File: config.mk
export PLATFORM = asap7
export DESIGN_NAME = dsp48a1_mac_sequencer
export DESIGN_NICKNAME = d
export VERILOG_FILES = /design/src/rtl/dsp48a1_pkg.sv /design/src/rtl/dsp_lat_pipe.sv /design/src/rtl/dsp48a1_mac_sequencer.sv
export SDC_FILE = /design/constraint.sdc
export NUM_CORES = 1
export LEC_CHECK = 0
export BUFFER_PORTS_ARGS = -buffer_cell BUFx2_ASAP7_75t_R
export CAP_MARGIN = 25
export CORE_MARGIN = 1
export CORE_UTILIZATION = 41
export CORNER = BC
export DETAILED_ROUTE_END_ITERATION = 10
export PLACE_DENSITY = 0.75
export SLEW_MARGIN = 20
export SYNTH_ARGS = -nofsm -noshare
export SYNTH_HDL_FRONTEND = slang
export SYNTH_HIERARCHICAL = 1
export SYNTH_MINIMUM_KEEP_SIZE = 0
export SYNTH_SLANG_ARGS = --single-unit
export TNS_END_PERCENT = 5
File: constraint.sdc
# times in ps, capacitances in fF
create_clock -name CLK -period 180 [get_ports CLK]
set_input_delay 36 -clock CLK [delete_from_list [all_inputs] [get_ports CLK]]
set_output_delay 36 -clock CLK [all_outputs]
set_load 2 [all_outputs]
File: src/rtl/dsp48a1_pkg.sv
// Shared constants and types for the DSP48A1 multiply-accumulate sequencer.
package dsp48a1_pkg;
  localparam int W1_DEF = 18;
  localparam int W2_DEF = 48;
  localparam int CNT_W  = 11;

  // OPMODE = {post-sub, pre-sub, carry, pre-mode, Z[1:0], X[1:0]}
  localparam logic [7:0] OP_NONE      = 8'h00;
  localparam logic [7:0] OP_FIRST     = 8'h01;
  localparam logic [7:0] OP_ACC       = 8'h09;
  localparam logic [7:0] OP_HOLD      = 8'h08;
  localparam logic [7:0] OP_FIRST_RND = 8'h0D;

  typedef enum logic [1:0] {IDLE, ACCUM, DRAIN, RESULT} seq_state_t;

  typedef struct packed {
    logic vld;
    logic last;
  } beat_tag_t;
endpackage

File: src/rtl/dsp_lat_pipe.sv
// Fixed-depth delay line of beat tags, lined up with the slice's A1/B1 -> M -> P path.
module dsp_lat_pipe
  import dsp48a1_pkg::*;
#(
  parameter int STAGES = 3
) (
  input  logic      CLK,
  input  logic      RST,
  input  beat_tag_t din,
  output beat_tag_t dout
);
  beat_tag_t [STAGES:1] vld_pipe;

  always_ff @(posedge CLK) begin
    if (RST) begin
      vld_pipe <= '0;
    end else begin
      vld_pipe[1] <= din;
      for (int i = 2; i <= STAGES; i++) vld_pipe[i] <= vld_pipe[i-1];
    end
  end

  assign dout = vld_pipe[STAGES];
endmodule

File: src/rtl/dsp48a1_mac_sequencer.sv
// Drives one DSP48A1 slice through a streamed multiply-accumulate and returns P.
// Build option: DSP_SEQ_ROUND_EN adds a rounding constant through the C port once per result.
module dsp48a1_mac_sequencer
  import dsp48a1_pkg::*;
#(
  parameter int WIDTH1    = W1_DEF,
  parameter int WIDTH2    = W2_DEF,
  parameter int LAT       = 3,
  parameter int MAX_TAPS  = 1024,
  parameter int RND_SHIFT = 16
) (
  input  logic              CLK,
  input  logic              RST,
  input  logic              S_VALID,
  output logic              S_READY,
  input  logic [WIDTH1-1:0] S_A,
  input  logic [WIDTH1-1:0] S_B,
  input  logic              S_LAST,
  output logic [WIDTH1-1:0] A,
  output logic [WIDTH1-1:0] B,
  output logic [WIDTH1-1:0] D,
  output logic [WIDTH2-1:0] C,
  output logic [7:0]        OPMODE,
  output logic              CARRYIN,
  output logic              CEA,
  output logic              CEB,
  output logic              CEC,
  output logic              CED,
  output logic              CEM,
  output logic              CEOPMODE,
  output logic              CECARRYIN,
  output logic              CEP,
  output logic              RSTA,
  output logic              RSTB,
  output logic              RSTC,
  output logic              RSTD,
  output logic              RSTM,
  output logic              RSTOPMODE,
  output logic              RSTCARRYIN,
  output logic              RSTP,
  input  logic [WIDTH2-1:0] P,
  output logic              R_VALID,
  input  logic              R_READY,
  output logic [WIDTH2-1:0] R_DATA,
  output logic [CNT_W-1:0]  R_COUNT
);
`ifdef DSP_SEQ_ROUND_EN
  localparam bit RND_EN = 1'b1;
`else
  localparam bit RND_EN = 1'b0;
`endif
  localparam logic [WIDTH2-1:0] RND_C    = WIDTH2'(1) << (RND_SHIFT - 1);
  localparam logic [7:0]        OP_START = RND_EN ? OP_FIRST_RND : OP_FIRST;

  seq_state_t       state;
  logic [CNT_W-1:0] cnt, cnt_next;
  logic             fire, is_last, cap;
  beat_tag_t        tag_in, tag_out;

  assign fire     = S_VALID & S_READY;
  assign cnt_next = (state == IDLE) ? CNT_W'(1) : cnt + CNT_W'(1);
  assign is_last  = S_LAST | (cnt_next == CNT_W'(MAX_TAPS));

  // A/B go straight to the slice's A1/B1 regs so the beat enters the pipe the cycle it is accepted
  assign A       = fire ? S_A : '0;
  assign B       = fire ? S_B : '0;
  assign D       = '0;
  assign C       = RND_EN ? RND_C : '0;
  assign CARRYIN = 1'b0;

  assign CEA       = ~RST;
  assign CEB       = ~RST;
  assign CEM       = ~RST;
  assign CEOPMODE  = ~RST;
  assign CEP       = ~RST;
  assign CEC       = 1'b1;
  assign CED       = 1'b1;
  assign CECARRYIN = 1'b1;

  assign RSTA       = RST;
  assign RSTB       = RST;
  assign RSTC       = RST;
  assign RSTD       = RST;
  assign RSTM       = RST;
  assign RSTOPMODE  = RST;
  assign RSTCARRYIN = RST;
  assign RSTP       = RST;

  assign tag_in = '{vld: fire, last: fire & is_last};

  dsp_lat_pipe #(.STAGES(LAT)) u_lat (
    .CLK  (CLK),
    .RST  (RST),
    .din  (tag_in),
    .dout (tag_out)
  );

  assign cap = tag_out.vld & tag_out.last;

  // OPMODE is registered here and again by OPMODEREG, landing alongside M
  always_ff @(posedge CLK) begin
    if (RST) begin
      state   <= IDLE;
      S_READY <= 1'b0;
      R_VALID <= 1'b0;
      R_DATA  <= '0;
      R_COUNT <= '0;
      OPMODE  <= OP_NONE;
      cnt     <= '0;
    end else begin
      case (state)
        IDLE: begin
          S_READY <= 1'b1;
          OPMODE  <= OP_NONE;
          if (fire) begin
            cnt    <= cnt_next;
            OPMODE <= OP_START;
            if (is_last) begin
              state   <= DRAIN;
              S_READY <= 1'b0;
            end else begin
              state <= ACCUM;
            end
          end
        end
        ACCUM: begin
          OPMODE <= fire ? OP_ACC : OP_HOLD;
          if (fire) begin
            cnt <= cnt_next;
            if (is_last) begin
              state   <= DRAIN;
              S_READY <= 1'b0;
            end
          end
        end
        DRAIN: begin
          OPMODE <= OP_HOLD;
          if (cap) begin
            R_DATA  <= P;
            R_COUNT <= cnt;
            R_VALID <= 1'b1;
            state   <= RESULT;
          end
        end
        RESULT: begin
          OPMODE <= OP_HOLD;
          if (R_READY) begin
            R_VALID <= 1'b0;
            S_READY <= 1'b1;
            state   <= IDLE;
          end
        end
        default: begin
          state   <= IDLE;
          S_READY <= 1'b0;
        end
      endcase
    end
  end
endmodule
Word level (Yosys, flattened, before mapping)
Cells that the tools add are included.
{"block": "totals", "regBits": 88, "inputBits": 89, "output_inout_bits": 188, "word_cells": 60}
{"block": "classes", "addsub": 1, "n_eq_ne": 9, "n_mux": 22, "bitwise": 5, "reduce_logical": 10}
{"op": "$mux 18", "count": 2}
{"op": "$pmux 8 s3", "count": 1}
{"op": "$mux 2", "count": 6}
{"op": "$add 11x1->11 const B", "count": 1}
{"op": "$eq 11x11->1 const B", "count": 1}
{"op": "$mux 11", "count": 1}
{"op": "$ne 2x2->1 const B", "count": 5}
{"op": "$mux 1", "count": 9}
{"op": "$pmux 2 s4", "count": 1}
{"op": "$reduce_and 5->1", "count": 1}
{"op": "$eq 2x2->1 const B", "count": 2}
{"op": "$reduce_and 2->1", "count": 2}
{"op": "$reduce_and 4->1", "count": 1}
{"op": "$reduce_or 2->1", "count": 2}
{"op": "$and 1x1->1", "count": 3}
{"op": "$pmux 1 s3", "count": 1}
{"op": "$reduce_and 3->1", "count": 1}
{"op": "$reduce_bool 3->1", "count": 1}
{"op": "$eq 2x1->1 const B", "count": 1}
{"op": "$logic_not 2->1", "count": 1}
{"op": "$pmux 1 s2", "count": 1}
{"op": "$reduce_bool 2->1", "count": 1}
{"op": "$not 1->1", "count": 1}
{"op": "$or 1x1->1", "count": 1}

Longest topological paths before layout
Gate-level depths: netlist of run 1.
{"block": "logic_depth", "depth_word": 7, "depth_mapped": 8}

Hierarchy
Netlist of run 1, hierarchy kept.
{"module": "dsp48a1_mac_sequencer", "n_inst": 1, "cells_each": 500, "area_each_um2": 57.270}
{"module": "dsp_lat_pipe", "n_inst": 1, "cells_each": 17, "area_each_um2": 2.697}

Worst setup path before layout of run 1
No wires, ideal clock.
{"block": "synth_timing", "kind": "register to register", "startpoint": "reg cnt[2]", "endpoint": "reg state[1]", "setup_time_ps": 13.3, "arrival_time_ps": 188.6, "required_time_ps": 166.7, "slack_ps": -21.9, "stages_incl_launch_ff": 7, "period_less_slack_ps": 201.9, "path_cell_list": "DFFHQNx1 -> OR5x1 -> BUFx6f -> OR5x1 -> OR4x1 -> AO21x1 -> AOI211x1"}
{"block": "synth_via", "elab_chain_cells": 7}
{"element": "start, declared", "line": "dsp48a1_mac_sequencer.sv:56", "rtl": "logic [CNT_W-1:0] cnt, cnt_next;"}
{"element": "start signal, assigned", "line": "dsp48a1_mac_sequencer.sv:116", "rtl": "cnt <= cnt_next;"}
{"element": "start signal, assigned", "line": "dsp48a1_mac_sequencer.sv:129", "rtl": "cnt <= cnt_next;"}
{"element": "$add 11x1->11 (*)", "line": "dsp48a1_mac_sequencer.sv:61", "rtl": "assign cnt_next = (state == IDLE) ? CNT_W'(1) : cnt + CNT_W'(1);"}
{"element": "$mux 11 (*)", "line": "dsp48a1_mac_sequencer.sv:61"}
{"element": "$eq 11x11->1 (*)", "line": "dsp48a1_mac_sequencer.sv:62", "rtl": "assign is_last = S_LAST | (cnt_next == CNT_W'(MAX_TAPS));"}
{"element": "$or 1x1->1 (*)", "line": "dsp48a1_mac_sequencer.sv:62"}
{"element": "$mux 2", "line": "dsp48a1_mac_sequencer.sv:118", "rtl": "if (is_last) begin"}
{"element": "$mux 2", "line": "dsp48a1_mac_sequencer.sv:115", "rtl": "if (fire) begin"}
{"element": "$pmux 2 s4", "line": "dsp48a1_mac_sequencer.sv:111", "rtl": "case (state)"}
{"element": "end signal, assigned", "line": "dsp48a1_mac_sequencer.sv:119", "rtl": "state <= DRAIN;"}
{"element": "end signal, assigned", "line": "dsp48a1_mac_sequencer.sv:122", "rtl": "state <= ACCUM;"}
{"element": "end signal, assigned", "line": "dsp48a1_mac_sequencer.sv:131", "rtl": "state <= DRAIN;"}
{"element": "end, declared", "line": "dsp48a1_mac_sequencer.sv:55", "rtl": "seq_state_t state;"}
Mark *: on every way between the ends. The rest lies on a longest branch, timed or not. The select of a mux whose other input is x is not followed.
A chain may end at the register's enable or synchronous reset.

Worst setup path after layout of run 1
{"block": "layout_timing", "startpoint": "reg S_READY", "endpoint": "out B[1]"}
{"block": "layout_via", "elab_chain_cells": 2}
{"element": "start, declared", "line": "dsp48a1_mac_sequencer.sv:15", "rtl": "output logic S_READY,"}
{"element": "start signal, assigned", "line": "dsp48a1_mac_sequencer.sv:104", "rtl": "S_READY <= 1'b0;"}
{"element": "start signal, assigned", "line": "dsp48a1_mac_sequencer.sv:113", "rtl": "S_READY <= 1'b1;"}
{"element": "start signal, assigned", "line": "dsp48a1_mac_sequencer.sv:120", "rtl": "S_READY <= 1'b0;"}
{"element": "$and 1x1->1", "line": "dsp48a1_mac_sequencer.sv:60", "rtl": "assign fire = S_VALID & S_READY;"}
{"element": "$mux 18", "line": "dsp48a1_mac_sequencer.sv:66", "rtl": "assign B = fire ? S_B : '0;"}
{"element": "end, declared", "line": "dsp48a1_mac_sequencer.sv:20", "rtl": "output logic [WIDTH1-1:0] B,"}
Every way passes these cells.

==> results of run 1 <==
cell usage in the layout (no fill, tap or decap), types with 2 or more instances in the layout:
cell type | Yosys | layout
OA21x2 | 5 | 5
BUFx6f | 2 | 10
XOR2x2 | 2 | 2
AOI21x1 | 7 | 7
BUFx4f | 0 | 3
BUFx4 | 0 | 9
NOR2x1 | 7 | 7
AND2x2 | 7 | 7
BUFx2 | 122 | 164
AND3x1 | 43 | 42
NOR3x1 | 2 | 2
OAI21x1 | 4 | 4
OR3x1 | 8 | 7
OR2x2 | 47 | 47
OR4x1 | 3 | 3
TIELOx1 | 1 | 73
OR5x1 | 5 | 5
BUFx3 | 3 | 61
OR3x2 | 1 | 2
AND2x4 | 2 | 2
TIEHIx1 | 1 | 3
NAND2x1 | 18 | 18
DFFHQNx1 | 82 | 82
AO21x1 | 6 | 6
OA211x2 | 61 | 61
INVx1 | 74 | 72
through the flow:
stage                      util  TNS, ps
after floorplan               -     -464
after global placement    0.515    -20.8
after detailed placement  0.515    -35.3
after CTS                 0.542     -828
after global routing      0.544     -972
final                     0.544     -782
kinds of logic (layout without fill, tap and decap cells):
family / Yosys count / in the layout
XOR/XNOR: 2 / 2
flip-flops: 82 / 82
AO/OA/AOI/OAI: 85 / 85
buffers and inverters: 202 / 328
AND/OR/NAND/NOR: 144 / 144
other: 2 / 76
final cells by class:
class / instances / area [um2]
fill: 738 / 65.3
sequential: 82 / 23.9
multi-input combinational: 231 / 23.2
timing repair buffer: 236 / 19.1
inverter: 75 / 3.38
tie: 76 / 3.32
tap: 88 / 2.57
clock buffer: 15 / 2.01
clock inverter: 1 / 0.117
timing repair inverter: 1 / 0.0875
sequential cells by signal, summed over array words and instances (netlist names):
register,flops
R_DATA,48
R_COUNT,11
cnt,11
u_lat/vld_pipe,4
OPMODE,2
state,2
u_lat/dout,2
R_VALID,1
S_READY,1
synthesized netlist by cell type (all sizes together):
cell / instances
AND2: 9
NOR3: 2
DFFHQN: 82
OR4: 3
OAI21: 4
AO21: 6
OR5: 5
OR3: 9
OR2: 47
NOR2: 7
OA21: 5
AND3: 43
AND4: 1
TIELO: 1
XOR2: 2
AOI211: 1
OA211: 61
AOI21: 7
TIEHI: 1
NAND2: 18
BUF: 127
INV: 75
AOI221: 1
final timing paths:
| check | endpoint |
|---|---|
| max | B[1] |
| min | R_DATA[1] |
| max reg2reg | state[1] |
| min reg2reg | u_lat/dout[1] |
power breakdown:
| group | leakage [uW] | internal (uW) | total, uW | switching [uW] |
|---|---|---|---|---|
| clock | 0.00177 | 283 | 522 | 239 |
| sequential | 0.0135 | 695 | 699 | 3.95 |
| combinational | 0.0392 | 134 | 278 | 144 |
metal layers:
layer  track usage  vias to the layer above
M3           0.158                      425
M1               -                     1890
M4          0.0486                      140
M5          0.0397                        0
M2           0.170                     2360
M6               0                        0
M7               0                        -
worst max-delay path: stages, from the launching register on:
cell and delay [ps]:
DFFHQNx1 40, BUFx3 22, INVx5 10, BUFx6f 15, AND3x1 17, BUFx3 14
timing repair:
item,CTS,global route
gates cloned,8,0
pin swaps,0,5
hold endpoints to repair,0,0
gates resized for setup,64,4
setup buffers,0,1
endpoints found under the setup margin,39,67
==> flow_metrics.tcl, run 1 <==
set metrics [dict create \
    status "complete, but fails checks" \
    violated_checks "setup timing" \
    worst_max_slew_margin_expressed_relative_to_the_limit 0.797 \
    remaining_drc_errors 0 \
    io_buffers 200 \
    final_hold_viol_count 0 \
    end_kind "output pin" \
    starting_drc_count_in_detailed_routing 112 \
    p_leak_uw 0.0545 \
    tritoncts.num_buffers 9 \
    die_h_um 14.1 \
    finalSetupViolCount 39 \
    tritoncts "done" \
    drive_above_1_share 0.534 \
    final_cell_area_um2 77.8 \
    synthesis.yosys.warnings 33 \
    die-area_um2 199 \
    cts_root_buf "BUFx4" \
    timing.final.crit_share 1.12 \
    m3WireLength_um 619 \
    placedInstanceArea_um2 73.6 \
    post_synth_main_area_contributors "DFFHQNx1, BUFx2, OA211x2, OR2x2, AND3x1" \
    dominant_combinational_cell_family_by_area_after_synthesis "simple AND/OR/NAND/NOR gates" \
    min_delay_path_depth 2 \
    timing.critical_path.from "S_READY" \
    start_kind "flop" \
    drt_first_pass_iters 4 \
    netlist_area_um2 60.0 \
    synthesis.instances 517 \
    dp.final_hpwl_mm 1.11 \
    number_of_standard_cell_rows_in_the_floorplan 44 \
    cts_sinks 82 \
    cts_max_path_buffers 2 \
    placeableCoreArea_um2 143 \
    start_util 0.419 \
    achievable-frequency_ghz 4.95 \
    hold_buffers 0 \
    chipWidth_um 14.1 \
    yosys.area.top_type "DFFHQNx1" \
    postSynthAreaPerCell_um2 0.116 \
    post_layout_nonfiller_instances 805 \
    p_total_uw 1500 \
    final.hold.worst_slack_ps 8.41 \
    yosys.area_share.adder 0 \
    worst_r2r_startpoint "cnt[0]" \
    grt_pass1_vias 4788 \
    largest_net_degree_at_the_start_of_global_routing 43 \
    ys_seq_area_frac 0.399 \
    setup_repair_after_global_routing_missed_its_margin "true" \
    fraction_of_synthesized_cell_area_in_xor_and_xnor_cells 0.00535 \
    wl_per_cell_um 1.79 \
    synthesized_area_fraction_occupied_by_and_or_nand_nor_cells 0.218 \
    place.gp.congestion 0.592 \
    placed_cells_incl_taps 780 \
    htree_levels 3 \
    hp-start "P[1]" \
    area_growth_syn_to_layout_pct 29.7 \
    grt_first_pass_wirelength_mm 2.19 \
    setup_slack_ps -22.2 \
    detail_route.wirelength.m2_um 491 \
    via_count 4815 \
    synth_top_area_frac 0.399 \
    dp_slack_ps -9.87 \
    m4_wirelength_um 217 \
    totalWireLength_mm 1.44 \
    max_slew.worst_pin.slew_ps 64.8 \
    timing_worst_setup_path_type "flop to output pin" \
    yosys.cell_types.count 28 \
    congestion_overflow_gr 0 \
    critical_path.max_fanout 5 \
    complex_gate_fraction_of_the_synthesized_area 0.164 \
    num-nets-final 801 \
    floorplan.io_pins 277 \
    power.density_mw_per_mm2 19300 \
    vdd_ir_drop_max_mv 5.86 \
    period_needed_ps 202 \
    timing.final.max_slew_violations 0 \
    max_cap_violations 0 \
    global_route.usage.total 0.0846 \
    worstPathArrival_ps 166 \
    routed_vias_inst 5.98 \
    top_layer "M5" \
    timing.reg2reg.worst_path_depth 6 \
    min-delay-path-class "input port to flop" \
    drt.antenna.violating_nets 0 \
    worstPathRequired_ps 144 \
    ys_ff_latch 82 \
    r2r_setup_slack_ps -9 \
    diodes_inserted 0 \
    path_clk_slew_ps 19 \
    final.setup_skew_ps 2.99 \
    clock_latency_ps 47 \
]
Power figures use the tool's default switching activity.
==> run 2: changes to the inputs <==
Settings changed: CORE_UTILIZATION 41 to 24, PLACE_DENSITY 0.75 to 0.48, REMOVE_ABC_BUFFERS set to 1.
==> run 2 against run 1 <==
Power grew 3.8%. Critical endpoint is now A[1]. Clock power rose by 15%. First-iteration DRC count fell by 35%. The run still ends with setup timing unresolved. Clock skew fell by 0.34 ps.
==> flow_metrics.tcl, run 2 (synthesis gave the netlist of run 1 again) <==
set metrics [dict create \
    critical_path.max_fanout 19 \
    layout.cells.most_common_list "BUFx2, DFFHQNx1, INVx1, TIELOx1, OA211x2" \
    finalSetupViolCount 38 \
    violated_checks "setup timing" \
    power.density_mw_per_mm2 19800 \
    grt_first_pass_wirelength_mm 2.29 \
    cts_sinks 82 \
    routed_vias_inst 5.58 \
    starting_drc_count_in_detailed_routing 73 \
    worst_r2r_startpoint "cnt[3]" \
    path_clk_slew_ps 19 \
    num-nets-final 801 \
    end_kind "output pin" \
    dp_slack_ps -3.01 \
    period_needed_ps 199 \
    max_cap_violations 0 \
    timing.final.crit_share 1.11 \
    registers.top_by_ff_count "R_DATA" \
    start_kind "flop" \
    totalWireLength_mm 1.52 \
    clock_latency_ps 48 \
    achievable-frequency_ghz 5.01 \
    largest_net_degree_at_the_start_of_global_routing 43 \
    cts_max_path_buffers 2 \
    remaining_drc_errors 0 \
    worstReg2RegEnd "state[1]" \
    drive_above_1_share 0.530 \
    vdd_ir_drop_max_mv 7.14 \
    largest_register_ff_count 48 \
    chipWidth_um 17.8 \
    hold-path-endpoint "R_DATA[1]" \
    cts_root_buf "BUFx4" \
    critical-path-top-delay-family "buffers and inverters" \
    start_util 0.243 \
    tritoncts "done" \
    via_count 4644 \
    number_of_standard_cell_rows_in_the_floorplan 58 \
    place.gp.congestion 0.550 \
    worstPathArrival_ps 163 \
    floorplan.io_pins 277 \
    tritoncts.num_buffers 9 \
    diodes_inserted 0 \
    hp-start "P[1]" \
    dp.final_hpwl_mm 1.19 \
    max_slew.worst_pin.slew_ps 55.8 \
    placeableCoreArea_um2 247 \
    status "complete, but fails checks" \
    drt_first_pass_iters 4 \
    htree_levels 3 \
    setup_slack_ps -19.4 \
    layout_commonest_cell "BUFx2" \
    min_delay_path_depth 2 \
    p_leak_uw 0.0549 \
    r2r_setup_slack_ps -4 \
    timing.critical_path.from "S_READY" \
    critical-path-max-stage-delay_ps 43 \
    grt_pass1_vias 4541 \
    timing.final.max_slew_violations 0 \
    crit_path_cell_chain "INVx2, BUFx6f, AND3x1, BUFx3" \
    area_growth_syn_to_layout_pct 31.1 \
    worstPathRequired_ps 144 \
    timing.reg2reg.worst_path_depth 5 \
    final.setup_skew_ps 2.65 \
    min-delay-path-class "input port to flop" \
    crit_path_top_delay_cell "DFFHQNx1" \
    global_route.usage.total 0.0562 \
    die-area_um2 317 \
    cp.buffers_inverters 3 \
    p_total_uw 1560 \
    timing_worst_setup_path_type "flop to output pin" \
    io_buffers 200 \
    final_hold_viol_count 0 \
    top_regs "R_DATA: 48 flops, R_COUNT: 11 flops, cnt: 11 flops" \
    die_h_um 17.8 \
    congestion_overflow_gr 0 \
    setup_repair_after_global_routing_missed_its_margin "true" \
    wl_per_cell_um 1.82 \
    worst_max_slew_margin_expressed_relative_to_the_limit 0.826 \
    drt.antenna.violating_nets 0 \
]
run 2: layout make-up:
type,instances,area [um2]
Clock buffer,15,2.41
Clock inverter,1,0.0729
Fill cell,1205,168
Inverter,75,3.32
Multi-Input combinational cell,231,23.2
Sequential cell,82,23.9
Tap cell,116,3.38
Tie cell,76,3.32
Timing Repair Buffer,237,19.0
run 2: power by group:
group | leakage, uW | switching (uW) | internal, uW
logic | 0.0392 | 135 | 120
registers | 0.0135 | 4.28 | 695
clock network | 0.00219 | 244 | 358
total | 0.0549 | 383 | 1170
run 2: worst max path at each step:
stage / cells after the start / slack (ps) / endpoint
finish: 4 / -19 / A[1]
global route: 4 / -25 / A[16]
CTS: 4 / -21 / A[9]
detailed placement: 6 / -3 / cnt[4]
global placement: 6 / -3 / cnt[4]
floorplan: 5 / -67 / cnt[8]
run 2: metal layers:
layer	vias to the layer above	track usage	wire (um)
M1	1890	-	-
M2	2302	0.129	647
M3	350	0.0897	578
M4	102	0.0426	227
M5	0	0.0197	66
M6	0	0	0
M7	-	0	0
run 2: repair_timing:
action	CTS	global route
endpoints found under the setup margin	38	42
setup buffers	1	0
gates resized for setup	22	16
gates cloned	1	0
pin swaps	18	23
hold buffers	0	0
run 2: metrics by stage:
| step | TNS [ps] | hold slack, ps | utilization | std cells | area (um2) |
|---|---|---|---|---|---|
| finish | -616 | 7.40 | 0.318 | 833 | 78.6 |
| global route | -873 | 2.97 | 0.318 | 833 | 78.6 |
| CTS | -678 | 4.50 | 0.317 | 833 | 78.4 |
| detailed placement | -3.29 | 33.1 | 0.305 | 815 | 75.3 |
| global placement | -3.13 | 32.9 | 0.305 | 815 | 75.3 |
| floorplan | -4467 | 30.7 | - | 464 | 53.8 |
